## config.mk

```make
export PLATFORM = asap7
export DESIGN_NAME = spi_cfg_regfile
export DESIGN_NICKNAME = d
export VERILOG_FILES = /design/src/rtl/spi_cfg_regfile.sv
export SDC_FILE = /design/constraint.sdc
export NUM_CORES = 1
export LEC_CHECK = 0
export BUFFER_PORTS_ARGS = -buffer_cell BUFx2_ASAP7_75t_R
export CORE_MARGIN = 0.5
export CORE_UTILIZATION = 30
export CORNER = TC
export CTS_BUF_LIST = BUFx4_ASAP7_75t_R BUFx8_ASAP7_75t_R
export DETAILED_ROUTE_END_ITERATION = 10
export PLACE_DENSITY = 0.54
export SYNTH_ARGS = -nofsm -noshare
export SYNTH_HDL_FRONTEND = slang
export SYNTH_SLANG_ARGS = --single-unit
export TNS_END_PERCENT = 5
```

## constraint.sdc

```tcl
# times in ps, capacitances in fF
create_clock -name spi_clk -period 490 [get_ports spi_clk]
set_clock_uncertainty 10 [all_clocks]
set_input_delay 98 -clock spi_clk [delete_from_list [all_inputs] [get_ports spi_clk]]
set_output_delay 98 -clock spi_clk [all_outputs]
set_load 1 [all_outputs]
```

## src/rtl/spi_cfg_regfile.sv

```systemverilog
// Addressed SPI (mode 0, MSB first) configuration register file with a shadow bank,
// atomic commit to the live cfg outputs and burst auto-increment addressing.
module spi_cfg_regfile #(
    parameter int                W        = 8,
    parameter int                NREG     = 8,
    parameter logic [NREG*W-1:0] DEFAULTS = '0
) (
    input  logic              rst,
    input  logic              spi_clk,
    input  logic              spi_csn,
    input  logic              spi_mosi,
    output logic              spi_miso,
    output logic [NREG*W-1:0] cfg,
    output logic              commit_tgl
);
    localparam int         AW       = (NREG > 1) ? $clog2(NREG) : 1;
    localparam int         RXW      = (W > 1) ? W - 1 : 1;
    localparam logic [5:0] LAST_BIT = 6'(W - 1);
    localparam logic [6:0] NREG_L   = 7'(NREG);

    localparam logic [1:0] OP_READ   = 2'b00;
    localparam logic [1:0] OP_WRITE  = 2'b01;
    localparam logic [1:0] OP_COMMIT = 2'b10;
    localparam logic [1:0] OP_THRU   = 2'b11;

    typedef enum logic [1:0] {S_CMD, S_READ, S_WRITE, S_IDLE} state_t;

    state_t         state_q;
    logic [5:0]     cnt_q;
    logic [5:0]     addr_q;
    logic [7:0]     cmd_q;
    logic [RXW-1:0] rx_q;
    logic [W-1:0]   tx_q;
    logic           miso_q;
    logic [W-1:0]   shadow_q [NREG];
    logic [W-1:0]   active_q [NREG];
    logic           tgl_q;

    logic           frame_rst;
    logic [7:0]     cmd_d;
    logic [W-1:0]   word_d;
    logic [5:0]     addr_d;
    logic           word_done;
    logic           commit_stb;
    logic           wr_stb;
    logic           thru;
    logic           addr_ok;

    // NOTE: CSn high aborts the frame asynchronously, so it joins rst as a reset
    // for the frame-level state only; the register banks survive it.
    assign frame_rst  = rst | spi_csn;
    assign cmd_d      = {cmd_q[6:0], spi_mosi};
    assign addr_d     = addr_q + 6'd1;
    assign word_done  = (state_q == S_READ || state_q == S_WRITE) && cnt_q == LAST_BIT;
    assign commit_stb = state_q == S_CMD && cnt_q == 6'd7 && cmd_d[7:6] == OP_COMMIT;
    assign wr_stb     = state_q == S_WRITE && word_done;
    assign thru       = cmd_q[7:6] == OP_THRU;
    assign addr_ok    = {1'b0, addr_q} < NREG_L;

    generate
        if (W > 1) begin : g_word
            assign word_d = {rx_q, spi_mosi};
        end else begin : g_word1
            assign word_d = spi_mosi;
        end
    endgenerate

    function automatic logic [W-1:0] rd_word(input logic [5:0] a);
        rd_word = ({1'b0, a} < NREG_L) ? active_q[a[AW-1:0]] : '0;
    endfunction

    // NOTE: all sequential state uses non-blocking assignments so every register
    // samples the pre-edge values of its neighbours, independent of block order.
    always_ff @(posedge spi_clk or posedge frame_rst) begin
        if (frame_rst) begin
            state_q <= S_CMD;
            cnt_q   <= '0;
            addr_q  <= '0;
            cmd_q   <= '0;
            rx_q    <= '0;
            tx_q    <= '0;
        end else begin
            case (state_q)
                S_CMD: begin
                    cmd_q <= cmd_d;
                    if (cnt_q == 6'd7) begin
                        cnt_q  <= '0;
                        addr_q <= cmd_d[5:0];
                        case (cmd_d[7:6])
                            OP_READ: begin
                                state_q <= S_READ;
                                tx_q    <= rd_word(cmd_d[5:0]);
                            end
                            OP_WRITE, OP_THRU: state_q <= S_WRITE;
                            default:           state_q <= S_IDLE;
                        endcase
                    end else begin
                        cnt_q <= cnt_q + 6'd1;
                    end
                end
                S_READ, S_WRITE: begin
                    rx_q <= word_d[RXW-1:0];
                    if (word_done) begin
                        cnt_q  <= '0;
                        addr_q <= addr_d;
                        tx_q   <= rd_word(addr_d);
                    end else begin
                        cnt_q <= cnt_q + 6'd1;
                        tx_q  <= tx_q << 1;
                    end
                end
                default: ;
            endcase
        end
    end

    // Launch on the falling edge so the master samples a settled bit on the next rise.
    always_ff @(negedge spi_clk or posedge frame_rst) begin
        if (frame_rst) begin
            miso_q <= 1'b0;
        end else begin
            miso_q <= (state_q == S_READ) ? tx_q[W-1] : 1'b0;
        end
    end

    // NOTE: the banks are real configuration registers, not RAM, so they take the
    // DEFAULTS image on reset rather than being left uninitialised.
    always_ff @(posedge spi_clk or posedge rst) begin
        if (rst) begin
            for (int k = 0; k < NREG; k++) begin
                shadow_q[k] <= DEFAULTS[k*W +: W];
                active_q[k] <= DEFAULTS[k*W +: W];
            end
            tgl_q <= 1'b0;
        end else begin
            if (commit_stb) begin
                for (int k = 0; k < NREG; k++) begin
                    active_q[k] <= shadow_q[k];
                end
            end
            if (wr_stb && addr_ok) begin
                shadow_q[addr_q[AW-1:0]] <= word_d;
                if (thru) begin
                    active_q[addr_q[AW-1:0]] <= word_d;
                end
            end
            if (commit_stb || (wr_stb && thru)) begin
                tgl_q <= ~tgl_q;
            end
        end
    end

    generate
        for (genvar k = 0; k < NREG; k++) begin : g_cfg
            assign cfg[k*W +: W] = active_q[k];
        end
    endgenerate

    assign spi_miso   = miso_q;
    assign commit_tgl = tgl_q;

endmodule
```

## asap7_excerpts/config.mk

```make
# From asap7/config.mk (excerpt)
# A value set with ?= is a default, which the design's own settings replace.
export DONT_USE_CELLS          = *x1p*_ASAP7* *xp*_ASAP7*
export DONT_USE_CELLS          += SDF* ICG*
export IO_PLACER_H             ?= M4
export IO_PLACER_V             ?= M5
export PLACE_DENSITY ?= 0.60
export MIN_ROUTING_LAYER       ?= M2
export MIN_CLK_ROUTING_LAYER   ?= M4
export MAX_ROUTING_LAYER       ?= M7
```

## asap7_excerpts/tech.lef

```lef
# From asap7/lef/asap7_tech_1x_201209.lef (excerpt)
LAYER M1
  TYPE ROUTING ;
  DIRECTION VERTICAL ;
  PITCH 0.036 ;
  WIDTH 0.018 ;
END M1
LAYER M2
  TYPE ROUTING ;
  DIRECTION HORIZONTAL ;
  WIDTH 0.018 ;
  PITCH 0.045 0.036 ;
END M2
LAYER M3
  TYPE ROUTING ;
  DIRECTION VERTICAL ;
  PITCH 0.036 ;
  WIDTH 0.018 ;
END M3
LAYER M4
  TYPE ROUTING ;
  DIRECTION HORIZONTAL ;
  PITCH 0.048 ;
  WIDTH 0.024 ;
END M4
LAYER M5
  TYPE ROUTING ;
  DIRECTION VERTICAL ;
  PITCH 0.048 ;
  WIDTH 0.024 ;
END M5
LAYER M6
  TYPE ROUTING ;
  DIRECTION HORIZONTAL ;
  PITCH 0.064 ;
  WIDTH 0.032 ;
END M6
LAYER M7
  TYPE ROUTING ;
  DIRECTION VERTICAL ;
  PITCH 0.064 ;
  WIDTH 0.032 ;
  TYPE ROUTING ;
  DIRECTION VERTICAL ;
END M7
# From asap7/lef/asap7sc7p5t_28_R_1x_220121a.lef (excerpt)
SITE asap7sc7p5t
  CLASS CORE ;
  SIZE 0.054 BY 0.270 ;
END asap7sc7p5t
```

## asap7_excerpts/setRC.tcl

```tcl
# From asap7/setRC.tcl (excerpt)
# kohm/um and fF/um, for estimates until the routed wires are extracted.
set_layer_rc -layer M2 -resistance 4.62311E-02 -capacitance 1.84542E-01
set_layer_rc -layer M3 -resistance 3.63251E-02 -capacitance 1.53955E-01
set_layer_rc -layer M4 -resistance 2.03083E-02 -capacitance 1.89434E-01
set_layer_rc -layer M5 -resistance 1.93005E-02 -capacitance 1.71593E-01
set_layer_rc -layer M6 -resistance 1.18619E-02 -capacitance 1.76146E-01
set_layer_rc -layer M7 -resistance 1.25311E-02 -capacitance 1.47030E-01
set_wire_rc -signal -resistance 3.23151E-02 -capacitance 1.73323E-01
set_wire_rc -clock -resistance 5.13971E-02 -capacitance 1.44549E-01
```

## asap7_excerpts/cells.lib

```liberty
/* Parts of the Liberty data used for synthesis and timing (excerpt, values as in the source).
   Cells: for some kinds of gate, the type with the most total area after synthesis. The tables are
   samples, cut to their first index points. Units and nominal conditions, the same in each file,
   are given once. Everything else is left out. */
/* asap7/lib/NLDM/asap7sc7p5t_INVBUF_RVT_TT_nldm_220122.lib.gz */
library (asap7sc7p5t_INVBUF_RVT_TT_nldm_211120) {
  delay_model : table_lookup;
  capacitive_load_unit (1,ff);
  leakage_power_unit : "1pW";
  time_unit : "1ps";
  voltage_unit : "1V";
  input_threshold_pct_fall : 50;
  input_threshold_pct_rise : 50;
  nom_temperature : 25;
  nom_voltage : 0.7;
  output_threshold_pct_fall : 50;
  output_threshold_pct_rise : 50;
  slew_lower_threshold_pct_fall : 10;
  slew_lower_threshold_pct_rise : 10;
  slew_upper_threshold_pct_fall : 90;
  slew_upper_threshold_pct_rise : 90;
  operating_conditions (PVT_0P7V_25C) {
    process : 1;
    temperature : 25;
    voltage : 0.7;
  }
  cell (BUFx2_ASAP7_75t_R) {
    area : 0.0729;
    leakage_power () {
      value : 136.426;
    }
    pin (Y) {
      direction : output;
      function : "A";
    }
    pin (A) {
      direction : input;
      capacitance : 0.534279;
    }
  }
}
/* asap7/lib/NLDM/asap7sc7p5t_OA_RVT_TT_nldm_211120.lib.gz */
library (asap7sc7p5t_OA_RVT_TT_nldm_211120) {
  cell (OA211x2_ASAP7_75t_R) {
    area : 0.11664;
    leakage_power () {
      value : 158.446;
    }
    pin (Y) {
      direction : output;
      function : "(A1 * B * C) + (A2 * B * C)";
    }
    pin (A1) {
      direction : input;
      capacitance : 0.488092;
    }
    pin (A2) {
      direction : input;
      capacitance : 0.516908;
    }
    pin (B) {
      direction : input;
      capacitance : 0.393812;
    }
    pin (C) {
      direction : input;
      capacitance : 0.404454;
    }
  }
}
/* asap7/lib/NLDM/asap7sc7p5t_SEQ_RVT_TT_nldm_220123.lib */
library (asap7sc7p5t_SEQ_RVT_TT_nldm_220123) {
  power_lut_template (passive_power_template_7x1) {
    variable_1 : input_transition_time;
  }
  cell (DFFASRHQNx1_ASAP7_75t_R) {
    area : 0.37908;
    leakage_power () {
      value : 288.555;
    }
    pin (QN) {
      direction : output;
      function : "IQN";
    }
    pin (CLK) {
      direction : input;
      capacitance : 0.462899;
      internal_power () {
        when : "(!D * !RESETN * !SETN * !QN)";
        rise_power (passive_power_template_7x1) {
          index_1 ("5, 10, 20");
          values ( \
            "0.267014, 0.264108, 0.259228" \
          );
        }
      }
    }
    pin (D) {
      direction : input;
      capacitance : 0.561679;
    }
    pin (RESETN) {
      direction : input;
      capacitance : 0.73979;
    }
    pin (SETN) {
      direction : input;
      capacitance : 1.07945;
    }
    ff (IQN,IQNN) {
      clear : "!SETN";
      clocked_on : "CLK";
      next_state : "!D";
      preset : "!RESETN";
    }
  }
}
/* asap7/lib/NLDM/asap7sc7p5t_SIMPLE_RVT_TT_nldm_211120.lib.gz */
library (asap7sc7p5t_SIMPLE_RVT_TT_nldm_211120) {
  power_lut_template (power_template_7x7_x1) {
    variable_1 : input_transition_time;
    variable_2 : total_output_net_capacitance;
  }
  cell (NAND2x1_ASAP7_75t_R) {
    area : 0.08748;
    leakage_power () {
      value : 91.2355;
    }
    pin (Y) {
      direction : output;
      function : "(!A) + (!B)";
      internal_power () {
        related_pin : "B";
        rise_power (power_template_7x7_x1) {
          index_1 ("5, 10");
          index_2 ("0.72, 1.44, 2.88");
          values ( \
            "0.193895, 0.201608, 0.207855", \
            "0.186267, 0.19231, 0.1993" \
          );
        }
      }
    }
    pin (A) {
      direction : input;
      capacitance : 0.990183;
    }
    pin (B) {
      direction : input;
      capacitance : 0.990331;
    }
  }
}
```

Word level (Yosys, flattened, before mapping)
Index checks and enable logic that the tools add are counted.

storage, ports and cells
  bits in registers = 167
  input bits = 4
  output and inout bits = 66
  word-level logic and storage cells = 92

operators by class
  add/sub/neg operators = 2
  magnitude comparators = 7
  equal/unequal tests = 10
  muxes and demuxes = 27
  bitwise logic cells = 5
  reductions and logical operators = 17

operators by type and width
  operator                                                                      number
  64-bit 2-to-1 mux                                                             3
  64-bit bitwise mux                                                            2
  8-bit 2-to-1 mux                                                              10
  8-bit binary-select mux with 3-bit select                                     2
  8-bit demux with 3-bit select                                                 1
  6-bit 2-to-1 mux                                                              4
  6-bit one-hot mux with 2 select lines                                         2
  6-bit by 4-bit less-than comparator with 1-bit output, second input constant  3
  8-bit one-hot mux with 2 select lines                                         1
  6-bit by 1-bit adder with 6-bit output, second input constant                 2
  4-bit greater-or-equal comparator, second input constant                      3
  3-bit inverter with 4-bit output                                              3
  2-bit == test, second input constant                                          4
  1-bit logical AND                                                             7
  6-bit by 3-bit == test with 1-bit output, second input constant               1
  3-bit AND reduction                                                           2
  2-bit by 1-bit == test with 1-bit output, second input constant               2
  2-bit logical NOT                                                             2
  4-bit by 1-bit less-than comparator with 1-bit output, second input constant  1
  2-bit by 1-bit != test with 1-bit output, second input constant               2
  2-bit one-hot mux with 2 select lines                                         1
  2-bit OR reduction                                                            2
  1-bit logical OR                                                              2
  2-bit != test, second input constant                                          1
  other kinds (5)                                                               5

Longest topological paths before layout
  depth after elaboration = 8
  mapped depth = 9
  depth with buffers taken out = 5

The excerpt's cells in the synthesized netlist
cells by type
  cell                           number  area (um2)
  DFFASRHQNx1                    167     63.306
  NAND2x1                        145     12.685
  OA211x2                        68      7.932
  BUFx2                          75      5.468
  types not in the excerpt (33)  529     49.966
  all cells                      984     139.356

==> impl_metrics.tcl <==
set metrics [dict create \
    outcome "complete, but fails checks" \
    violations "negative setup slack" \
    drc_errors 0 \
    drtIter0Drc 326 \
    critPathMaxFanout 1 \
    end_kind "output port" \
    start_util_pct 30.40 \
    grt-ovfl-total 0 \
    hold_class "flop to flop" \
    synth_seq_cells 167 \
    yosysSeqAreaShare_pct 45.43 \
    cp_slowest_stage_delay_ps 54 \
    async_flop_share_pct 100.0 \
    drv_cap 0 \
    synth_area_um2 139.4 \
    grt_pass1_wl_um 5727 \
    dp_hpwl_um 2770 \
    wl_per_cell_um 2.954 \
    vias 10790 \
    yosysWarnings 1 \
    ir_drop_uv 3445 \
    grtUsageTotal_pct 9.372 \
    synthCells 984 \
    synthTopCellsByCount "DFFASRHQNx1 (167), NAND2x1 (145), INVx1 (98), OA21x2 (77), BUFx2 (75)" \
    grt_pass1_vias 9043 \
    worst-slew-pin-transition_ps 269.8 \
    yosys.area.top_type_share_pct 45.43 \
    ys_types 37 \
    cts_root_buf "BUFx8" \
    leakage_uw 0.1111 \
    route.m4.wl_um 341 \
    power_density_nw_per_um2 10290 \
    gp_congestion 0.5887 \
    cp-start-kind "flop" \
    wl_m2_um 1638 \
    setup_slack_ps -25.62 \
    slew_violations 0 \
    antennaDiodeCount 0 \
    cts_buffer_depth 2 \
    crit_chain "INVx1, BUFx3" \
    dieArea_um2 508.6 \
    setup_viol 1 \
    area_delta_synth_final_pct 12.45 \
    ys_top_cells_by_area "DFFASRHQNx1 (45%), NAND2x1 (9.1%), OA211x2 (5.7%), OA21x2 (5.6%), BUFx2 (3.9%)" \
    nets 1179 \
    critPathRequiredTime_ps 382 \
    yosysMostFrequentCell "DFFASRHQNx1" \
    post_drt_via_cell_ratio 8.019 \
    cts_tree "done" \
    die_x_um 22.55 \
    final_layout_size_suffix_gt1_share_pct 28.03 \
    rsz0062_at_grt "true" \
    post_cts.repair.setup_buffers 0 \
    numPortBuffers 69 \
    clk_pin_slew_ps 19 \
    postRouteAntennaNets 0 \
    avgSynthCellArea_um2 0.1416 \
    synthFlopType "DFFASRHQNx1" \
    numCtsBuffers 17 \
    io_pins 70 \
    synth_largest_area_cell "DFFASRHQNx1" \
    wl_um 3976 \
    grt_max_degree 86 \
    dieHeight_um 22.55 \
    hold_violations 0 \
    power.total_uw 1613 \
    cts-hold-fix-buffers 0 \
    firstDrtPassIters 4 \
    h-tree-depth 4 \
    worstPathArrival_ps 408 \
    max_slew_margin_pct 15.69 \
    worst-setup-path-type "flop to output port" \
    clock_sinks 167 \
    worst_path_max_delay_cell "DFFASRHQNx1" \
    clock_latency_ps 67 \
    m3WireLength_um 1931 \
    final.setup.tns_ps -25.62 \
    rows 79 \
    design.core.area_um2 458.4 \
]
-- sequential cells by signal (all words and copies together), names as in the netlist --
register and count:
cmd_q 8, cnt_q 6, addr_q 6, shadow_q 64, rx_q 7, cfg 64
tx_q 8, state_q 2, spi_miso 1, commit_tgl 1
-- through the flow --
step | hold slack (ps) | instances | area [um^2] | setup WS (ps) | util, %
2_1_floorplan | 48.61 | 1150 | 146.6 | 34.67 | -
3_3_place_gp | 50.86 | 1314 | 152.0 | 53.42 | 33.16
3_5_place_dp | 51.17 | 1314 | 152.0 | 54.69 | 33.16
4_1_cts | 50.66 | 1346 | 156.7 | -30.83 | 34.18
5_1_grt | 51.78 | 1346 | 156.7 | -34.01 | 34.18
6_report | 50.55 | 1346 | 156.7 | -25.62 | 34.18
-- routing by layer --
metal  vias to the layer above  share of wire, %  track usage [%]
M1                        3622                 -                -
M2                        6364                41            23.84
M3                         736                49            18.41
M4                          71               8.6            1.986
M5                           0               1.6            1.611
M6                           0                 0                0
M7                           -                 0                0
-- layout make-up --
type / count / area [um^2]
timing repair buffer: 95 / 7.611
multi-input combinational: 628 / 64.79
tap: 158 / 4.607
tie: 167 / 7.305
inverter: 98 / 4.345
fill: 2238 / 301.7
clock inverter: 14 / 1.414
sequential: 167 / 63.31
clock buffer: 19 / 3.324
-- cell usage in the layout, fill, tap and decap left out, types with 3 or more instances in the layout --
master	synthesis	final
AOI211x1	10	10
AND5x1	4	4
XOR2x2	3	3
BUFx2	75	68
NOR2x1	33	33
OR3x1	56	56
TIEHIx1	1	167
OA33x2	3	3
NAND2x1	145	145
OAI21x1	21	21
AND3x1	42	42
INVx2	1	3
OAI22x1	8	8
AND4x1	6	6
AND2x2	20	20
OA211x2	68	68
BUFx3	10	22
AO33x2	7	7
XNOR2x2	5	5
INVx5	0	3
OA21x2	77	77
BUFx8	0	19
OA22x2	11	11
OR5x1	4	4
OR2x2	7	7
BUFx6f	2	5
INVx4	0	6
DFFASRHQNx1	167	167
OR4x1	7	7
AO21x1	36	36
AO221x1	28	28
INVx1	98	97
AOI21x1	19	19
-- worst max-delay path, delay by kind of cell (launching register included) --
family / cells / cell delay [ps]
buf+inv: 2 / 29
flops: 1 / 54
-- report_power, final --
| group | switching [uW] | total (uW) | internal (uW) |
|---|---|---|---|
| logic | 441 | 787 | 346 |
| clock network | 166 | 310 | 145 |
| registers | 117 | 516 | 399 |
| total | 723 | 1610 | 889 |
-- path summary, 6_finish.rpt --
path,to,cells past startpoint,slack (ps),from
max in group asynchronous,spi_miso,2,187,rst
setup / recovery,spi_miso,2,-26,spi_miso
setup reg to reg,cfg[37],5,83,cnt_q[0]
min in group asynchronous,cfg[45],2,51,rst
hold / removal,cmd_q[3],1,51,cmd_q[3]
hold reg to reg,cmd_q[3],1,51,cmd_q[3]
-- timing repair --
action | CTS | global route
cloned | 0 | 0
gates resized for setup | 1 | 0
setup endpoints to repair | 1 | 1
-- kinds of logic after synthesis --
group | synth area share, %
flops | 45.43
simple gates | 20.97
other cells | 0.03139
buf+inv | 8.046
compound gates | 24.61
xor+xnor | 0.9207
Note: power is estimated with default switching activity, not from simulation.
